This design was run with modified .lib files in place of the original ASAP7 PDK's. Gate delays, capacitances and power were changed (see the excerpt below), so these are not the results of the original ASAP7. The PDK's .lef, .gds and wire RC files are unchanged.

**src/rtl/cpu_pkg.sv**
```systemverilog
// Shared definitions for the multi-cycle CPU control sequencer.
// Contents:
//   S_IDLE..S_ERROR  : stage encodings, also driven on the debug 'state' output
//   PC_SEL_*         : PC source select codes
//   *_DEF            : default widths for the timeout and debug counters
//   dec_flags_t      : decoder flags captured in DECODE
//   is_busy()        : true for every stage except IDLE and ERROR
package cpu_pkg;

  localparam logic [2:0] S_IDLE      = 3'd0;
  localparam logic [2:0] S_FETCH     = 3'd1;
  localparam logic [2:0] S_DECODE    = 3'd2;
  localparam logic [2:0] S_EXECUTE   = 3'd3;
  localparam logic [2:0] S_MEMORY    = 3'd4;
  localparam logic [2:0] S_WRITEBACK = 3'd5;
  localparam logic [2:0] S_ERROR     = 3'd7;

  localparam logic [1:0] PC_SEL_SEQ    = 2'd0;
  localparam logic [1:0] PC_SEL_BRANCH = 2'd1;
  localparam logic [1:0] PC_SEL_JUMP   = 2'd2;

  localparam int TIMEOUT_W_DEF = 4;
  localparam int CNT_W_DEF     = 32;

  // 'store' is already cleared when the decoder also flags a load, so the
  // rest of the sequencer never sees both set at once.
  typedef struct packed {
    logic reg_wrt;
    logic load;
    logic store;
    logic branch;
    logic jump;
  } dec_flags_t;

  function automatic logic is_busy(input logic [2:0] s);
    return (s != S_IDLE) && (s != S_ERROR);
  endfunction

endpackage

```
**src/rtl/stage_counters.sv**
```systemverilog
// Debug counters for the stage sequencer.
// Ports:
//   clk, rst     : clock, synchronous active-high reset
//   busy         : count this cycle in cycle_cnt
//   retire       : one-cycle pulse on the last cycle of an instruction
//   cycle_cnt    : cycles spent outside IDLE/ERROR
//   retired_cnt  : completed instructions (wraps modulo 2^CNT_W)
module stage_counters
  import cpu_pkg::*;
#(
  parameter int CNT_W = CNT_W_DEF
) (
  input  logic             clk,
  input  logic             rst,
  input  logic             busy,
  input  logic             retire,
  output logic [CNT_W-1:0] cycle_cnt,
  output logic [CNT_W-1:0] retired_cnt
);

  localparam logic [CNT_W-1:0] CNT_ONE = CNT_W'(1);

  // Index 0 counts busy cycles, index 1 counts retired instructions.
  logic [1:0] inc;
  assign inc = {retire, busy};

  for (genvar gi = 0; gi < 2; gi++) begin : g_cnt
    logic [CNT_W-1:0] cnt_reg;
    always_ff @(posedge clk) begin
      if (rst) begin
        cnt_reg <= '0;
      end else if (inc[gi]) begin
        cnt_reg <= cnt_reg + CNT_ONE;
      end
    end
  end

  assign cycle_cnt   = g_cnt[0].cnt_reg;
  assign retired_cnt = g_cnt[1].cnt_reg;

endmodule

```
**src/rtl/cpu_stage_ctrl.sv**
```systemverilog
// Multi-cycle control sequencer for the single-issue 32-bit CPU datapath.
// Steps each instruction through FETCH/DECODE/EXECUTE/MEMORY/WRITEBACK and
// emits one-cycle load/write enables.
// Ports:
//   clk, rst                  : clock, synchronous active-high reset
//   run, step                 : run level / single-instruction step pulse
//   reg_wrt_sig..jump_sig     : decoder outputs, captured in DECODE
//   zf                        : ALU zero flag, used in EXECUTE
//   mem_ready                 : data memory access complete
//   ir_en, pc_en, pc_sel      : IR / PC load controls
//   reg_wrt_en                : register-file write enable
//   mem_read_en, mem_wrt_en   : data memory requests
//   state, busy, mem_err      : debug status, sticky timeout error
//   cycle_cnt, retired_cnt    : debug counters
module cpu_stage_ctrl
  import cpu_pkg::*;
#(
  parameter int TIMEOUT_W = TIMEOUT_W_DEF,
  parameter int CNT_W     = CNT_W_DEF
) (
  input  logic             clk,
  input  logic             rst,
  input  logic             run,
  input  logic             step,
  input  logic             reg_wrt_sig,
  input  logic             mem_read_sig,
  input  logic             mem_wrt_sig,
  input  logic             branch_sig,
  input  logic             jump_sig,
  input  logic             zf,
  input  logic             mem_ready,
  output logic             ir_en,
  output logic             pc_en,
  output logic [1:0]       pc_sel,
  output logic             reg_wrt_en,
  output logic             mem_read_en,
  output logic             mem_wrt_en,
  output logic [2:0]       state,
  output logic             busy,
  output logic             mem_err,
  output logic [CNT_W-1:0] cycle_cnt,
  output logic [CNT_W-1:0] retired_cnt
);

  localparam logic [TIMEOUT_W-1:0] TO_ONE  = TIMEOUT_W'(1);
  localparam logic [TIMEOUT_W-1:0] TO_ALL  = '1;
  // The wait cycle that would bring the counter to all-ones is the one
  // that trips the timeout.
  localparam logic [TIMEOUT_W-1:0] TO_LAST = TO_ALL - TO_ONE;

  logic [2:0]           state_reg, state_next;
  dec_flags_t           flags_reg;
  logic                 step_mode_reg;
  logic [1:0]           pc_sel_reg;
  logic [TIMEOUT_W-1:0] timeout_reg;
  logic                 mem_err_reg;

  logic       last_cycle;
  logic       timeout_hit;
  logic [1:0] exec_sel;
  logic [2:0] finish_state;

  // PC source for the current instruction; jump wins over branch.
  always_comb begin
    exec_sel = PC_SEL_SEQ;
    if (flags_reg.jump) begin
      exec_sel = PC_SEL_JUMP;
    end else if (flags_reg.branch && zf) begin
      exec_sel = PC_SEL_BRANCH;
    end
  end

  assign timeout_hit  = (state_reg == S_MEMORY) && !mem_ready && (timeout_reg == TO_LAST);
  assign finish_state = (run && !step_mode_reg) ? S_FETCH : S_IDLE;

  // State and bookkeeping registers.
  always_ff @(posedge clk) begin
    if (rst) begin
      state_reg     <= S_IDLE;
      flags_reg     <= '0;
      step_mode_reg <= 1'b0;
      pc_sel_reg    <= PC_SEL_SEQ;
      timeout_reg   <= '0;
      mem_err_reg   <= 1'b0;
    end else begin
      state_reg <= state_next;
      if (state_reg == S_DECODE) begin
        flags_reg.reg_wrt <= reg_wrt_sig;
        flags_reg.load    <= mem_read_sig;
        flags_reg.store   <= mem_wrt_sig && !mem_read_sig;
        flags_reg.branch  <= branch_sig;
        flags_reg.jump    <= jump_sig;
      end
      if ((state_reg == S_IDLE) && (run || step)) begin
        step_mode_reg <= step;
      end else if (last_cycle) begin
        step_mode_reg <= 1'b0;
      end
      if (state_reg == S_EXECUTE) begin
        pc_sel_reg <= exec_sel;
      end
      // Counter only runs during MEMORY; any other stage re-arms it.
      if (state_reg == S_MEMORY) begin
        if (!mem_ready) begin
          timeout_reg <= timeout_reg + TO_ONE;
        end
      end else begin
        timeout_reg <= '0;
      end
      if (timeout_hit) begin
        mem_err_reg <= 1'b1;
      end
    end
  end

  // Next-state logic; last_cycle also drives pc_en and the retire pulse.
  always_comb begin
    state_next = state_reg;
    last_cycle = 1'b0;
    case (state_reg)
      S_IDLE:    if (run || step) state_next = S_FETCH;
      S_FETCH:   state_next = S_DECODE;
      S_DECODE:  state_next = S_EXECUTE;
      S_EXECUTE: begin
        if (flags_reg.load || flags_reg.store) begin
          state_next = S_MEMORY;
        end else if (flags_reg.reg_wrt) begin
          state_next = S_WRITEBACK;
        end else begin
          last_cycle = 1'b1;
          state_next = finish_state;
        end
      end
      S_MEMORY: begin
        if (mem_ready) begin
          if (flags_reg.load) begin
            state_next = S_WRITEBACK;
          end else begin
            last_cycle = 1'b1;
            state_next = finish_state;
          end
        end else if (timeout_hit) begin
          state_next = S_ERROR;
        end
      end
      S_WRITEBACK: begin
        last_cycle = 1'b1;
        state_next = finish_state;
      end
      S_ERROR: state_next = S_ERROR;
      default: state_next = S_IDLE;
    endcase
  end

  // Output decode.
  always_comb begin
    ir_en       = 1'b0;
    reg_wrt_en  = 1'b0;
    mem_read_en = 1'b0;
    mem_wrt_en  = 1'b0;
    pc_sel      = PC_SEL_SEQ;
    case (state_reg)
      S_FETCH:     ir_en = 1'b1;
      S_EXECUTE:   pc_sel = exec_sel;
      S_MEMORY: begin
        mem_read_en = flags_reg.load;
        mem_wrt_en  = flags_reg.store;
        pc_sel      = pc_sel_reg;
      end
      S_WRITEBACK: begin
        reg_wrt_en = 1'b1;
        pc_sel     = pc_sel_reg;
      end
      default: ;
    endcase
  end

  assign pc_en   = last_cycle;
  assign state   = state_reg;
  assign busy    = is_busy(state_reg);
  assign mem_err = mem_err_reg;

  stage_counters #(
    .CNT_W(CNT_W)
  ) u_counters (
    .clk        (clk),
    .rst        (rst),
    .busy       (busy),
    .retire     (last_cycle),
    .cycle_cnt  (cycle_cnt),
    .retired_cnt(retired_cnt)
  );

endmodule

```
**config.mk**
```make
export PLATFORM = asap7
export DESIGN_NAME = cpu_stage_ctrl
export DESIGN_NICKNAME = d
export VERILOG_FILES = /design/src/rtl/cpu_pkg.sv /design/src/rtl/stage_counters.sv /design/src/rtl/cpu_stage_ctrl.sv
export SDC_FILE = /design/constraint.sdc
export NUM_CORES = 1
export LEC_CHECK = 0
export BUFFER_PORTS_ARGS = -buffer_cell BUFx2_ASAP7_75t_R
export CORE_MARGIN = 1.5
export CORE_UTILIZATION = 57
export CORNER = TC
export CTS_CLUSTER_SIZE = 16
export DETAILED_ROUTE_END_ITERATION = 16
export HOLD_SLACK_MARGIN = 2.0
export MAX_ROUTING_LAYER = M5
export PLACE_DENSITY = 0.93
export SLEW_MARGIN = 0
export SYNTH_ARGS = -nofsm -noshare
export SYNTH_HDL_FRONTEND = slang
export SYNTH_SLANG_ARGS = --single-unit
export TC_NLDM_LIB_FILES = /design/modified/asap7sc7p5t_AO_RVT_TT_nldm_211120.lib /design/modified/asap7sc7p5t_INVBUF_RVT_TT_nldm_220122.lib /design/modified/asap7sc7p5t_OA_RVT_TT_nldm_211120.lib /design/modified/asap7sc7p5t_SIMPLE_RVT_TT_nldm_211120.lib /design/modified/asap7sc7p5t_SEQ_RVT_TT_nldm_220123.lib
export TNS_END_PERCENT = 20
```
**constraint.sdc**
```tcl
# times in ps, capacitances in fF
create_clock -name clk -period 330 [get_ports clk]
set_input_delay 49.5 -clock clk [delete_from_list [all_inputs] [get_ports clk]]
set_output_delay 49.5 -clock clk [all_outputs]
set_load 1 [all_outputs]
```
**asap7_excerpts/config.mk**
```make
# From asap7/config.mk (excerpt)
# The design's config.mk overrides what is set with ?=.
export DONT_USE_CELLS          = *x1p*_ASAP7* *xp*_ASAP7*
export DONT_USE_CELLS          += SDF* ICG*
export IO_PLACER_H             ?= M4
export IO_PLACER_V             ?= M5
export MIN_ROUTING_LAYER       ?= M2
export MIN_CLK_ROUTING_LAYER   ?= M4
export MAX_ROUTING_LAYER       ?= M7
```
**asap7_excerpts/tech.lef**
```lef
# From asap7/lef/asap7_tech_1x_201209.lef (excerpt)
LAYER M1
  TYPE ROUTING ;
  DIRECTION VERTICAL ;
  PITCH 0.036 ;
  WIDTH 0.018 ;
END M1
LAYER M2
  TYPE ROUTING ;
  DIRECTION HORIZONTAL ;
  WIDTH 0.018 ;
  PITCH 0.045 0.036 ;
END M2
LAYER M3
  TYPE ROUTING ;
  DIRECTION VERTICAL ;
  PITCH 0.036 ;
  WIDTH 0.018 ;
END M3
LAYER M4
  TYPE ROUTING ;
  DIRECTION HORIZONTAL ;
  PITCH 0.048 ;
  WIDTH 0.024 ;
END M4
LAYER M5
  TYPE ROUTING ;
  DIRECTION VERTICAL ;
  PITCH 0.048 ;
  WIDTH 0.024 ;
END M5
LAYER M6
  TYPE ROUTING ;
  DIRECTION HORIZONTAL ;
  PITCH 0.064 ;
  WIDTH 0.032 ;
END M6
LAYER M7
  TYPE ROUTING ;
  DIRECTION VERTICAL ;
  PITCH 0.064 ;
  WIDTH 0.032 ;
  TYPE ROUTING ;
  DIRECTION VERTICAL ;
END M7
# From asap7/lef/asap7sc7p5t_28_R_1x_220121a.lef (excerpt)
SITE asap7sc7p5t
  CLASS CORE ;
  SIZE 0.054 BY 0.270 ;
END asap7sc7p5t
```
**asap7_excerpts/setRC.tcl**
```tcl
# From asap7/setRC.tcl (excerpt)
# kohm/um and fF/um, for estimates until the routed wires are extracted.
set_layer_rc -layer M2 -resistance 4.62311E-02 -capacitance 1.84542E-01
set_layer_rc -layer M3 -resistance 3.63251E-02 -capacitance 1.53955E-01
set_layer_rc -layer M4 -resistance 2.03083E-02 -capacitance 1.89434E-01
set_layer_rc -layer M5 -resistance 1.93005E-02 -capacitance 1.71593E-01
set_layer_rc -layer M6 -resistance 1.18619E-02 -capacitance 1.76146E-01
set_layer_rc -layer M7 -resistance 1.25311E-02 -capacitance 1.47030E-01
set_wire_rc -signal -resistance 3.23151E-02 -capacitance 1.73323E-01
set_wire_rc -clock -resistance 5.13971E-02 -capacitance 1.44549E-01
```
**asap7_excerpts/modified/cells.lib**
```liberty
/* Modified .lib (not the original ASAP7 values) */
/* An excerpt, not the whole library; the values are the modified ones that the flow read. Cells:
   for some kinds of gate, the type with the most total area after synthesis of the first run. It
   also covers part of the worst setup path after synthesis of the first run. Delay tables are given
   for some arcs of that path, cut to the rows and columns near its slews and loads. Of an arc's
   conditions, only those that set its delay on the path are kept. Further tables are examples, with
   their first few index points only. All files have the units and conditions of the first.
   Everything else is left out. */
/* /design/modified/asap7sc7p5t_AO_RVT_TT_nldm_211120.lib (modified) */
library (asap7sc7p5t_AO_RVT_TT_nldm_211120) {
  delay_model : table_lookup;
  capacitive_load_unit (1,ff);
  leakage_power_unit : "1pW";
  time_unit : "1ps";
  voltage_unit : "1V";
  input_threshold_pct_fall : 50;
  input_threshold_pct_rise : 50;
  nom_voltage : 0.7;
  output_threshold_pct_fall : 50;
  output_threshold_pct_rise : 50;
  slew_lower_threshold_pct_fall : 10;
  slew_lower_threshold_pct_rise : 10;
  slew_upper_threshold_pct_fall : 90;
  slew_upper_threshold_pct_rise : 90;
  lu_table_template (delay_template_7x7_x1) {
    variable_1 : input_net_transition;
    variable_2 : total_output_net_capacitance;
  }
  cell (AO21x1_ASAP7_75t_R) {
    area : 0.08748;
    leakage_power () {
      value : 64.3065;
    }
    pin (Y) {
      direction : output;
      function : "(A1 * A2) + (B)";
    }
    pin (A1) {
      direction : input;
      capacitance : 0.561585;
    }
    pin (A2) {
      direction : input;
      capacitance : 0.57572;
    }
    pin (B) {
      direction : input;
      capacitance : 0.576444;
    }
  }
  cell (AOI221x1_ASAP7_75t_R) {
    area : 0.20412;
    pin (Y) {
      direction : output;
      function : "(!A1 * !B1 * !C) + (!A1 * !B2 * !C) + (!A2 * !B1 * !C) + (!A2 * !B2 * !C)";
      timing () {
        related_pin : "B1";
        timing_sense : negative_unate;
        timing_type : combinational;
        when : "(A1 * !A2 * B2 * !C)";
        cell_rise (delay_template_7x7_x1) {
          index_1 ("20, 40");
          index_2 ("0.72, 1.44, 2.88");
          values ( \
            "12.8418, 16.1304, 22.5461", \
            "15.4546, 19.4494, 26.4219" \
          );
        }
      }
    }
    pin (A1) {
      direction : input;
      capacitance : 0.8911;
    }
    pin (A2) {
      direction : input;
      capacitance : 0.843817;
    }
    pin (B1) {
      direction : input;
      capacitance : 0.89078;
    }
    pin (B2) {
      direction : input;
      capacitance : 0.849516;
    }
    pin (C) {
      direction : input;
      capacitance : 0.877947;
    }
  }
}
/* /design/modified/asap7sc7p5t_INVBUF_RVT_TT_nldm_220122.lib (modified) */
library (asap7sc7p5t_INVBUF_RVT_TT_nldm_211120) {
  lu_table_template (delay_template_7x7_x1) {
    variable_1 : input_net_transition;
    variable_2 : total_output_net_capacitance;
  }
  cell (BUFx2_ASAP7_75t_R) {
    area : 0.0729;
    leakage_power () {
      value : 61.3917;
    }
    pin (Y) {
      direction : output;
      function : "A";
    }
    pin (A) {
      direction : input;
      capacitance : 0.475508;
    }
  }
  cell (BUFx3_ASAP7_75t_R) {
    area : 0.08748;
    pin (Y) {
      direction : output;
      function : "A";
      timing () {
        related_pin : "A";
        timing_sense : positive_unate;
        timing_type : combinational;
        cell_fall (delay_template_7x7_x1) {
          index_1 ("5, 10");
          index_2 ("2.88, 5.76, 11.52");
          values ( \
            "15.282, 18.3266, 23.7131", \
            "16.6588, 19.7021, 25.1069" \
          );
        }
      }
    }
    pin (A) {
      direction : input;
      capacitance : 0.560335;
    }
  }
  cell (INVx1_ASAP7_75t_R) {
    area : 0.04374;
    leakage_power () {
      value : 26.6026;
    }
    pin (Y) {
      direction : output;
      function : "!A";
      timing () {
        related_pin : "A";
        timing_sense : negative_unate;
        timing_type : combinational;
        cell_rise (delay_template_7x7_x1) {
          index_1 ("5, 10, 20");
          index_2 ("0.72, 1.44");
          values ( \
            "6.76901, 9.64443", \
            "8.52537, 11.3836", \
            "11.3613, 14.9632" \
          );
        }
      }
    }
    pin (A) {
      direction : input;
      capacitance : 0.588932;
    }
  }
}
/* /design/modified/asap7sc7p5t_OA_RVT_TT_nldm_211120.lib (modified) */
library (asap7sc7p5t_OA_RVT_TT_nldm_211120) {
  lu_table_template (delay_template_7x7_x1) {
    variable_1 : input_net_transition;
    variable_2 : total_output_net_capacitance;
  }
  cell (OAI21x1_ASAP7_75t_R) {
    area : 0.11664;
    leakage_power () {
      value : 106.465;
    }
    pin (Y) {
      direction : output;
      function : "(!A1 * !A2) + (!B)";
      timing () {
        related_pin : "A1";
        timing_sense : negative_unate;
        timing_type : combinational;
        cell_rise (delay_template_7x7_x1) {
          index_1 ("5, 10");
          index_2 ("0.72, 1.44, 2.88");
          values ( \
            "11.0548, 14.1041, 20.1558", \
            "12.678, 15.7579, 21.8478" \
          );
        }
      }
    }
    pin (A1) {
      direction : input;
      capacitance : 1.47949;
    }
    pin (A2) {
      direction : input;
      capacitance : 1.26682;
    }
    pin (B) {
      direction : input;
      capacitance : 1.66342;
    }
  }
}
/* /design/modified/asap7sc7p5t_SIMPLE_RVT_TT_nldm_211120.lib (modified) */
library (asap7sc7p5t_SIMPLE_RVT_TT_nldm_211120) {
  lu_table_template (delay_template_7x7_x1) {
    variable_1 : input_net_transition;
    variable_2 : total_output_net_capacitance;
  }
  power_lut_template (power_template_7x7_x1) {
    variable_1 : input_transition_time;
    variable_2 : total_output_net_capacitance;
  }
  cell (AND2x2_ASAP7_75t_R) {
    area : 0.08748;
    leakage_power () {
      value : 77.8887;
    }
    pin (Y) {
      direction : output;
      function : "(A * B)";
      timing () {
        related_pin : "A";
        timing_sense : positive_unate;
        timing_type : combinational;
        cell_rise (delay_template_7x7_x1) {
          index_1 ("5, 10, 20");
          index_2 ("1.44, 2.88");
          values ( \
            "21.1913, 25.099", \
            "22.5123, 26.4082", \
            "25.0299, 28.9191" \
          );
        }
      }
    }
    pin (A) {
      direction : input;
      capacitance : 0.628324;
    }
    pin (B) {
      direction : input;
      capacitance : 0.684219;
    }
  }
  cell (NAND2x1_ASAP7_75t_R) {
    area : 0.08748;
    leakage_power () {
      value : 41.9683;
    }
    pin (Y) {
      direction : output;
      function : "(!A) + (!B)";
      timing () {
        related_pin : "A";
        timing_sense : negative_unate;
        timing_type : combinational;
        cell_rise (delay_template_7x7_x1) {
          index_1 ("5, 10, 20");
          index_2 ("0.72, 1.44, 2.88");
          values ( \
            "7.1602, 9.2055, 13.1947", \
            "8.34382, 10.4563, 14.4322", \
            "10.868, 12.9406, 16.9658" \
          );
        }
      }
    }
    pin (A) {
      direction : input;
      capacitance : 1.26743;
    }
    pin (B) {
      direction : input;
      capacitance : 1.26762;
    }
  }
  cell (NOR2x1_ASAP7_75t_R) {
    area : 0.08748;
    leakage_power () {
      value : 64.8296;
    }
    pin (Y) {
      direction : output;
      function : "(!A * !B)";
      timing () {
        related_pin : "A";
        timing_sense : negative_unate;
        timing_type : combinational;
        cell_rise (delay_template_7x7_x1) {
          index_1 ("5, 10, 20");
          index_2 ("0.72, 1.44");
          values ( \
            "10.8255, 14.098", \
            "12.5793, 15.8777", \
            "15.3639, 19.0341" \
          );
        }
      }
    }
    pin (A) {
      direction : input;
      capacitance : 0.951292;
    }
    pin (B) {
      direction : input;
      capacitance : 0.966321;
    }
  }
  cell (OR3x1_ASAP7_75t_R) {
    area : 0.08748;
    leakage_power () {
      value : 59.2719;
    }
    pin (Y) {
      direction : output;
      function : "(A) + (B) + (C)";
      internal_power () {
        related_pin : "C";
        rise_power (power_template_7x7_x1) {
          index_1 ("5, 10, 20");
          index_2 ("0.72, 1.44");
          values ( \
            "0.0937004, 0.0976208", \
            "0.0902457, 0.0940932", \
            "0.0866498, 0.0896583" \
          );
        }
      }
    }
    pin (A) {
      direction : input;
      capacitance : 0.66249;
    }
    pin (B) {
      direction : input;
      capacitance : 0.619429;
    }
    pin (C) {
      direction : input;
      capacitance : 0.61975;
    }
  }
  cell (OR4x1_ASAP7_75t_R) {
    area : 0.10206;
    pin (Y) {
      direction : output;
      function : "(A) + (B) + (C) + (D)";
      timing () {
        related_pin : "C";
        timing_sense : positive_unate;
        timing_type : combinational;
        cell_fall (delay_template_7x7_x1) {
          index_1 ("20, 40");
          index_2 ("2.88, 5.76");
          values ( \
            "58.1706, 71.0935", \
            "62.657, 75.554" \
          );
        }
      }
    }
    pin (A) {
      direction : input;
      capacitance : 0.667716;
    }
    pin (B) {
      direction : input;
      capacitance : 0.618078;
    }
    pin (C) {
      direction : input;
      capacitance : 0.61351;
    }
    pin (D) {
      direction : input;
      capacitance : 0.6353;
    }
  }
  cell (OR5x1_ASAP7_75t_R) {
    area : 0.11664;
    pin (Y) {
      direction : output;
      function : "(A) + (B) + (C) + (D) + (E)";
      timing () {
        related_pin : "C";
        timing_sense : positive_unate;
        timing_type : combinational;
        cell_fall (delay_template_7x7_x1) {
          index_1 ("10, 20, 40");
          index_2 ("0.72, 1.44, 2.88, 5.76");
          values ( \
            "51.6341, 56.9256, 65.4318, 79.3214", \
            "54.0093, 59.3176, 67.8327, 81.7066", \
            "58.5262, 63.8627, 72.3512, 86.2329" \
          );
        }
      }
      timing () {
        related_pin : "E";
        timing_sense : positive_unate;
        timing_type : combinational;
        cell_fall (delay_template_7x7_x1) {
          index_1 ("10, 20");
          index_2 ("0.72, 1.44");
          values ( \
            "54.4402, 59.7297", \
            "56.6453, 61.9409" \
          );
        }
      }
    }
    pin (A) {
      direction : input;
      capacitance : 0.57866;
    }
    pin (B) {
      direction : input;
      capacitance : 0.526027;
    }
    pin (C) {
      direction : input;
      capacitance : 0.524167;
    }
    pin (D) {
      direction : input;
      capacitance : 0.524872;
    }
    pin (E) {
      direction : input;
      capacitance : 0.566657;
    }
  }
  cell (XNOR2x2_ASAP7_75t_R) {
    area : 0.16038;
    leakage_power () {
      value : 96.9802;
    }
    pin (Y) {
      direction : output;
      function : "(A * B) + (!A * !B)";
      timing () {
        related_pin : "A";
        timing_sense : positive_unate;
        timing_type : combinational;
        when : "B";
        cell_rise (delay_template_7x7_x1) {
          index_1 ("5, 10");
          index_2 ("1.44, 2.88, 5.76");
          values ( \
            "17.6518, 20.6308, 25.7467", \
            "18.5825, 21.5612, 26.6781" \
          );
        }
      }
      internal_power () {
        related_pin : "B";
        when : "!A";
        rise_power (power_template_7x7_x1) {
          index_1 ("5, 10");
          index_2 ("1.44, 2.88");
          values ( \
            "0.822681, 0.835849", \
            "0.81603, 0.828652" \
          );
        }
      }
    }
    pin (A) {
      direction : input;
      capacitance : 1.06019;
    }
    pin (B) {
      direction : input;
      capacitance : 1.02498;
    }
  }
}
/* /design/modified/asap7sc7p5t_SEQ_RVT_TT_nldm_220123.lib (modified) */
library (asap7sc7p5t_SEQ_RVT_TT_nldm_220123) {
  lu_table_template (delay_template_7x7) {
    variable_1 : input_net_transition;
    variable_2 : total_output_net_capacitance;
  }
  power_lut_template (passive_power_template_7x1) {
    variable_1 : input_transition_time;
  }
  cell (DFFHQNx1_ASAP7_75t_R) {
    area : 0.2916;
    leakage_power () {
      value : 135.545;
    }
    pin (QN) {
      direction : output;
      function : "IQN";
      timing () {
        related_pin : "CLK";
        timing_sense : non_unate;
        timing_type : rising_edge;
        cell_fall (delay_template_7x7) {
          index_1 ("5, 10");
          index_2 ("2.88, 5.76");
          values ( \
            "50.6926, 61.3792", \
            "52.1875, 62.8744" \
          );
        }
      }
    }
    pin (CLK) {
      direction : input;
      capacitance : 0.422515;
      internal_power () {
        when : "(!D * !QN)";
        fall_power (passive_power_template_7x1) {
          index_1 ("5, 10, 20");
          values ( \
            "0.768942, 0.764343, 0.756438" \
          );
        }
      }
    }
    pin (D) {
      direction : input;
      capacitance : 0.497352;
    }
    ff (IQN,IQNN) {
      clocked_on : "CLK";
      next_state : "!D";
    }
  }
}
```
Results with the modified .lib:
### Cells and area after synthesis of the first run, for the excerpt's cell types

Cells by type:

| library cell | count | area of all instances (µm²) |
|---|---|---|
| DFFHQNx1 | 80 | 23.328 |
| XNOR2x2 | 23 | 3.689 |
| OR3x1 | 41 | 3.587 |
| INVx1 | 81 | 3.543 |
| OR4x1 | 33 | 3.368 |
| AND2x2 | 35 | 3.062 |
| NOR2x1 | 28 | 2.449 |
| OR5x1 | 20 | 2.333 |
| OAI21x1 | 18 | 2.100 |
| AO21x1 | 22 | 1.925 |
| BUFx2 | 23 | 1.677 |
| NAND2x1 | 12 | 1.050 |
| BUFx3 | 9 | 0.787 |
| AOI221x1 | 1 | 0.204 |
| other types (20) | 110 | 12.539 |
| all cells | 536 | 65.639 |

### Worst setup path after synthesis of the first run, arc by arc

OpenSTA, ideal clock, no wires.

| launch | value |
|---|---|
| path type | flip-flop to flip-flop |
| clock arrival at the launching flip-flop | 0.0 ps |

Arc by arc:

| library cell | pins | edge in and out | slew at the input (ps) | fanout | load (fF) | cell delay (ps) |
|---|---|---|---|---|---|---|
| DFFHQNx1 | CLK -> QN | rise -> fall | 0.0 | 4 | 3.53 | 51.6 |
| OR4x1 | C -> Y | fall -> fall | 33.6 | 5 | 3.19 | 62.6 |
| OR5x1 | C -> Y | fall -> fall | 36.0 | 2 | 1.72 | 64.6 |
| AO21x1 | B -> Y | fall -> fall | 27.6 | 1 | 0.56 | 19.4 |
| BUFx3 | A -> Y | fall -> fall | 7.0 | 7 | 5.45 | 18.5 |
| OR5x1 | E -> Y | fall -> fall | 13.6 | 1 | 0.89 | 56.5 |
| AOI221x1 | B1 -> Y | fall -> rise | 20.7 | 1 | 0.50 | 11.9 |

| end of the path | value |
|---|---|
| arrival time | 285.2 ps |
| required time | 311.9 ps |
| slack | 26.7 ps |

Results with the modified .lib:
==> metrics.cfg, run 1 <==
[outcome]
outcome = finished clean

[setup_path]
cp_data_arrival_time_ps = 268
crit_path_start_kind = flip-flop
path_buf_inv = 2
regToRegStartpoint = u_counters.cycle_cnt[4]$_SDFFE_PP0P_
critPathTopFamily = simple AND/OR/NAND/NOR gates
cpPeakStageDelay_ps = 67
r2r_slack_ps = 12
crit_required_ps = 281
ff2ff_path_depth = 6
crit_slowest_cell = DFFHQNx1
critPathMaxFanout = 17
reg2reg_to = u_counters.cycle_cnt[20]$_SDFFE_PP0P_
setup.worst_path.class = flip-flop to primary output
crit_chain = AND3x1 > NAND3x1 > AND2x2 > INVx3 > BUFx2
end_kind = primary output

[floorplanning]
die_area_um2 = 189
die_h_um = 13.7
rows = 39
initial_utilization_pct = 58.3
die_w_um = 13.7
ios = 87
coreArea_um2 = 113

[finish]
multi_input_area_um2 = 36.1
register_area_um2 = 23.3
syn2layout_area_growth_pct = 15.1
diodes = 0
final_cells = 711
layout-drive-gt1-share_pct = 38.9
final_nets = 640
final_core_util_pct = 67.1
fillCellCount = 533

[worst_hold_path]
hold_path_class = primary input to flip-flop
holdPathStages = 2
holdCritStartpoint = reg_wrt_sig
min_to = flags_reg[4]$_SDFFE_PP0P_

[power_and_ir_drop]
p_switching_w = 0.000141
pwr-share-clk_pct = 25.6
switching_share_pct = 21.7
pwr-share-comb_pct = 12.2
power.internal_w = 0.000509
pwr-share-seq_pct = 62.1
leakagePower_nw = 40.7
pwr_density_cell_nw_per_um2 = 8600
vdd_drop_max_mv = 4.08

[detailed_routing]
firstDrtPassIters = 4
wl_per_cell_um = 1.91
totalWireLength_um = 1360
via_per_inst = 7.13
drtIter0Drc = 127
ant_nets = 0
vias = 5067
remaining_drc_errors = 0

[clock_network]
holdBufCountCts = 0
htree_levels = 3
path_clk_slew_ps = 19
clkLatencyLatePin_ps = 50
cts_made_buffers = 9
cts_max_path_buffers = 2
tritoncts = done
clk_root_buffer_cell = BUFx4
clock_sink_count = 80

[global_route]
track_usage_pct = 11.3
grt_max_degree = 35
grt_pass1_wl_um = 2200
grt_pass1_vias = 4744
grt_overflow = 0

[sta]
finalClockSkew_ps = 2.98
worst_slew_pin_slew_ps = 105
layout_min_cycle_time_ps = 318
setup_viol = 0
max-slew-margin-rel_pct = 67.2
setup_tns_ps = 0
layout_worst_path_cycle_share_pct = 96.3
drv_slew = 0
fmax_ghz = 3.15
rsz0062_at_grt = no
final_hold_viol_count = 0

[placement]
placed_cells = 694
portBuffers = 86
hpwl_um = 1030
gp_congestion = 0.614

[synth]
ys_types = 34
yosysWarnings = 1
synth_top_area_share_pct = 35.5
netlist_area_um2 = 65.6
yosys.area.top_type = DFFHQNx1
synth.net_count = 547
synth-seq-cells = 80
avgSynthCellArea_um2 = 0.122
synthCells = 536
ys_seq_area_share_pct = 35.5
synth_area_leaders = DFFHQNx1 36%, XNOR2x2 5.6%, OR3x1 5.5%, INVx1 5.4%, OR4x1 5.1%

[flow_run]
cap_violations = 0

[cells in the final DEF, fill, tap and decap left out, types with 4 or more instances in the layout]
cell / n
OA21x2: 8
BUFx4: 9
OAI21x1: 18
NOR2x1: 28
NAND2x1: 12
AND5x1: 7
NOR3x1: 4
AND2x2: 35
AOI21x1: 7
OA31x2: 4
OR2x2: 22
BUFx3: 28
INVx3: 4
INVx1: 80
OR4x1: 33
AO21x1: 22
OA211x2: 11
XNOR2x2: 23
OR5x1: 20
AND4x1: 5
AND3x1: 23
OR3x1: 41
DFFHQNx1: 80
BUFx2: 86
[cell usage after synthesis]
master    number
AO211x2        1
AND4x1         5
AO21x1        22
BUFx2         23
OA21x2         8
BUFx3          9
OA211x2       11
OR4x2          1
XOR2x2         2
AOI221x1       1
AND3x2         3
NOR3x1         4
AND5x1         7
OA31x2         4
OR4x1         33
OR3x1         41
NAND2x1       12
NAND3x1        2
AOI21x1        7
OR5x1         20
XNOR2x2       23
DFFHQNx1      80
INVx1         81
AOI211x1       1
AO32x1         3
AO31x2         3
AND2x2        35
NOR2x1        28
INVx2          1
BUFx4f         1
OA33x2         1
OAI21x1       18
OR2x2         22
AND3x1        23
[how the worst max path moves through the flow]
stage                                                    endpoint                                    from  cells after the start  slack, ps
after CTS                                                   pc_en               flags_reg[3]$_SDFFE_PP0P_                      5          2
after floorplan           u_counters.retired_cnt[22]$_SDFFE_PP0P_  u_counters.retired_cnt[4]$_SDFFE_PP0P_                      6         27
after global routing                                        pc_en               flags_reg[3]$_SDFFE_PP0P_                      5          2
after global placement      u_counters.cycle_cnt[20]$_SDFFE_PP0P_    u_counters.cycle_cnt[4]$_SDFFE_PP0P_                      6         22
final                                                       pc_en               flags_reg[3]$_SDFFE_PP0P_                      5         12
after detailed placement    u_counters.cycle_cnt[26]$_SDFFE_PP0P_    u_counters.cycle_cnt[4]$_SDFFE_PP0P_                      6         15
[final cells by class]
type / instances / area share (%)
Clock buffer: 9 / 1.22
Multi-Input combinational cell: 341 / 47.8
Inverter: 82 / 4.80
Clock inverter: 6 / 0.579
Timing Repair Buffer: 115 / 11.7
Sequential cell: 80 / 30.9
Tap cell: 78 / 3.01
[metrics by stage]
stage          total power [W]  hold WS (ps)  setup slack (ps)  instance area [um2]
2_1_floorplan         0.000481          42.4              26.7                 65.6
3_3_place_gp          0.000496          43.5              22.0                 74.0
3_5_place_dp          0.000497          44.2              15.0                 74.0
4_1_cts               0.000650          29.4              1.89                 75.4
5_1_grt               0.000664          26.5              2.37                 75.6
6_report              0.000650          31.0              12.3                 75.6
[cells by family (layout without fill, tap and decap cells)]
logic type / count (synthesis) / count (layout) / share of synthesized area, %
buf+inv: 115 / 212 / 9.42
compound gates: 80 / 80 / 14.7
simple gates: 236 / 236 / 34.3
xor+xnor: 25 / 25 / 6.11
flops: 80 / 80 / 35.5
[power by group through the flow]
stage                     combinational (W)  sequential [W]  clock, W
after detailed placement          0.0000776        0.000419         0
final                             0.0000795        0.000404  0.000167
after global placement            0.0000767        0.000419         0
after global routing              0.0000829        0.000404  0.000178
after floorplan                   0.0000636        0.000418         0
after CTS                         0.0000779        0.000404  0.000168
[metal layers]
layer	GRT usage, %	vias up	wire (um)
M4	3.63	52	144
M2	19.0	2642	508
M1	-	2024	-
M7	-	-	0
M3	17.4	349	663
M5	2.50	0	42
M6	-	0	0
[timing repair]
action	in CTS	in global routing
setup buffers	0	2
gates resized for setup	0	1
endpoints found under the hold margin	0	0
endpoints found under the setup margin	0	2
Power figures use the tool's default switching activity.
==> inputs of run 2 (changes only) <==
--- a/config.mk
+++ b/config.mk
@@ -5,15 +5,16 @@
 export SDC_FILE = /design/constraint.sdc
 export NUM_CORES = 1
 export LEC_CHECK = 0
+export ABC_AREA = 1
 export BUFFER_PORTS_ARGS = -buffer_cell BUFx2_ASAP7_75t_R
 export CORE_MARGIN = 1.5
-export CORE_UTILIZATION = 57
+export CORE_UTILIZATION = 59
 export CORNER = TC
 export CTS_CLUSTER_SIZE = 16
 export DETAILED_ROUTE_END_ITERATION = 16
 export HOLD_SLACK_MARGIN = 2.0
 export MAX_ROUTING_LAYER = M5
-export PLACE_DENSITY = 0.93
+export PLACE_DENSITY = 0.94
 export SLEW_MARGIN = 0
 export SYNTH_ARGS = -nofsm -noshare
 export SYNTH_HDL_FRONTEND = slang
Results with the modified .lib:
==> run 2 against run 1 <==
Compared with the run above:
- worst setup slack improved by 6.6 ps
- count of clock-buffer cells in the layout increased by 3
- register-to-register slack improved by 29 ps
- synthesized cell count increased by 43%
- synthesized area increased by 29%
- via count increased by 19%
- first-iteration DRC count decreased by 39%
- cell count increased by 31%
==> metrics.cfg, run 2 <==
[floorplanning]
rows = 43  ; was 39
coreArea_um2 = 139  ; was 113 um2
initial_utilization_pct = 60.9  ; was 58.3%
die_w_um = 15.0  ; was 13.7 um
ios = 87  ; unchanged
die_h_um = 15.0  ; was 13.7 um
die_area_um2 = 224  ; was 189 um2

[synth]
netlist_area_um2 = 84.4  ; was 65.6 um2
yosysMostFrequentCell = INVx1  ; unchanged
avgSynthCellArea_um2 = 0.110  ; was 0.122 um2
synth_common_cells = 139 x INVx1, 138 x NAND2x1, 111 x NOR2x1, 80 x DFFHQNx1, 54 x AOI21x1  ; was 81 x INVx1, 80 x DFFHQNx1, 41 x OR3x1, 35 x AND2x2, 33 x OR4x1
ys.flop_type = DFFHQNx1  ; unchanged
synthXorXnorAreaFrac_pct = 1.71  ; was 6.11%
synth-seq-cells = 80  ; unchanged
synth_compound_area_share_pct = 17.5  ; was 14.7%
yosys.area.top_type = DFFHQNx1  ; unchanged
synth_comb_area_leader = simple AND/OR/NAND/NOR gates  ; unchanged
yosysWarnings = 1  ; unchanged
synth_top_area_share_pct = 27.6  ; was 35.5%
ys_seq_area_share_pct = 27.6  ; was 35.5%
ys_types = 29  ; was 34
synth_area_leaders = DFFHQNx1 28%, NAND2x1 14%, NOR2x1 12%, NAND3x1 7.8%, AOI21x1 7.5%  ; was DFFHQNx1 36%, XNOR2x2 5.6%, OR3x1 5.5%, INVx1 5.4%, OR4x1 5.1%
synth.net_count = 777  ; was 547
async_flop_share_pct = 0  ; unchanged
yosys.area_share.simple_pct = 40.2  ; was 34.3%
synth_fa_ha_area_share_pct = 0  ; unchanged
synthCells = 766  ; was 536

[clock_network]
clkLatencyLatePin_ps = 52  ; was 50 ps
cts_max_path_buffers = 2  ; unchanged
clk_root_buffer_cell = BUFx4  ; unchanged
htree_levels = 3  ; unchanged
tritoncts = done  ; unchanged
cts_made_buffers = 9  ; unchanged
clock_sink_count = 80  ; unchanged
path_clk_slew_ps = 21  ; was 19 ps

[sta]
rsz0062_at_grt = no  ; unchanged
final_hold_viol_count = 0  ; unchanged
setup_viol = 0  ; unchanged
layout_min_cycle_time_ps = 311  ; was 318 ps
finalClockSkew_ps = 3.65  ; was 2.98 ps
fmax_ghz = 3.21  ; was 3.15 GHz
layout_worst_path_cycle_share_pct = 94.3  ; was 96.3%
whs_ps = 14.6  ; was 31.0 ps
max-slew-margin-rel_pct = 65.7  ; was 67.2%
worst_slew_pin_slew_ps = 110  ; was 105 ps
drv_slew = 0  ; unchanged
setup_tns_ps = 0  ; unchanged

[detailed_routing]
firstDrtPassIters = 2  ; was 4
wl_per_cell_um = 1.73  ; was 1.91 um
ant_nets = 0  ; unchanged
via_per_inst = 6.44  ; was 7.13
remaining_drc_errors = 0  ; unchanged
vias = 6012  ; was 5067
drtIter0Drc = 78  ; was 127
totalWireLength_um = 1610  ; was 1360 um

[setup_path]
crit_required_ps = 281  ; about the same
ff2ff_path_depth = 9  ; was 6
crit_path_start_kind = flip-flop  ; unchanged
critPathMaxFanout = 6  ; was 17
cp_data_arrival_time_ps = 262  ; was 268 ps
setup.worst_path.class = flip-flop to primary output  ; unchanged
end_kind = primary output  ; unchanged

[global_route]
m4_usage_pct = 2.23  ; was 3.63%
grt_pass1_vias = 5671  ; was 4744
grt_overflow = 0  ; unchanged
busiest_layer = M2  ; unchanged
m2_usage_pct = 19.9  ; was 19.0%
grtUsagem3_pct = 18.0  ; was 17.4%
grt_pass1_wl_um = 2630  ; was 2200 um
grt_max_degree = 52  ; was 35
track_usage_pct = 11.5  ; was 11.3%

[placement]
placed_area_um2 = 91.3  ; was 74.0 um2
portBuffers = 86  ; unchanged
hpwl_um = 1310  ; was 1030 um
gp_congestion = 0.599  ; was 0.614

[outcome]
outcome = finished clean  ; unchanged

[finish]
final_nets = 853  ; was 640
final_common_cell = INVx1  ; was BUFx2
fillCellCount = 730  ; was 533
final_area_um2 = 93.8  ; was 75.6 um2
layout-drive-gt1-share_pct = 24.8  ; was 38.9%
syn2layout_area_growth_pct = 11.1  ; was 15.1%
final_cell_mix = 139 x INVx1, 138 x NAND2x1, 111 x NOR2x1  ; was 86 x BUFx2, 80 x INVx1, 80 x DFFHQNx1
register_area_um2 = 23.3  ; about the same
multi_input_area_um2 = 50.2  ; was 36.1 um2
diodes = 0  ; unchanged

[worst_hold_path]
holdPathStages = 3  ; was 2
hold_path_class = primary input to flip-flop  ; unchanged

[power_and_ir_drop]
leakagePower_nw = 43.6  ; was 40.7 nW
pwr_density_cell_nw_per_um2 = 8050  ; was 8600 nW/um2
vdd_drop_max_mv = 4.12  ; was 4.08 mV
power.total_w = 0.000756  ; was 0.000650 W

[flow_run]
cap_violations = 0  ; unchanged

-- run 2: logic make-up after synthesis --
| logic type | after synthesis |
|---|---|
| AND/OR/NAND/NOR | 344 |
| AO/OA/AOI/OAI | 129 |
| buffers and inverters | 204 |
| XOR/XNOR | 9 |
| flip-flops | 80 |
-- run 2: where the power goes --
part           switching, W  internal (W)  leakage [nW]
registers        0.00000562      0.000392          10.4
logic             0.0000420     0.0000289          31.6
clock network      0.000103      0.000184          1.62
-- run 2: through the flow --
stage          cells  worst slack (ps)  utilization, %
2_1_floorplan    766              98.8               -
3_3_place_gp     917              42.3            65.9
3_5_place_dp     917              37.0            65.9
4_1_cts          933              8.21            67.7
5_1_grt          933              5.34            67.7
6_report         933              18.9            67.7
-- run 2: worst paths after layout --
| path | startpoint | end | slack (ps) |
|---|---|---|---|
| max | state[2]$_SDFFE_PP0P_ | mem_read_en | 19 |
| min | step | step_mode_reg$_SDFFE_PP0P_ | 15 |
| max reg2reg | state[2]$_SDFFE_PP0P_ | u_counters.retired_cnt[24]$_SDFFE_PP0P_ | 41 |
| min reg2reg | u_counters.retired_cnt[3]$_SDFFE_PP0P_ | u_counters.retired_cnt[3]$_SDFFE_PP0P_ | 50 |
-- run 2: per-layer routing --
layer	vias up	routed length (um)
M7	-	0
M6	0	0
M5	0	56
M4	58	147
M3	328	778
M2	3168	631
M1	2458	-
-- run 2: repair_timing --
| item | 4_1_cts | 5_1_grt |
|---|---|---|
| hold buffers | 0 | 0 |
| setup buffers | 0 | 0 |
| endpoints found under the setup margin | 0 | 1 |
| endpoints found under the hold margin | 0 | 0 |
| gates resized for setup | 0 | 1 |
-- run 2: critical path: stages (launching register included) --
cell and delay (ps):
DFFHQNx1 81, INVx4 24, NAND2x1 17, INVx1 24
NAND2x1 26, NOR2x1 17, BUFx2 20
-- run 2: layout make-up --
type / count / area share (%)
inverters: 178 / 9.03
multi-input cells: 482 / 53.4
well taps: 86 / 2.67
clock buffers: 12 / 2.38
clock inverters: 4 / 0.326
flip-flops and latches: 80 / 24.9
repair buffers: 91 / 7.27
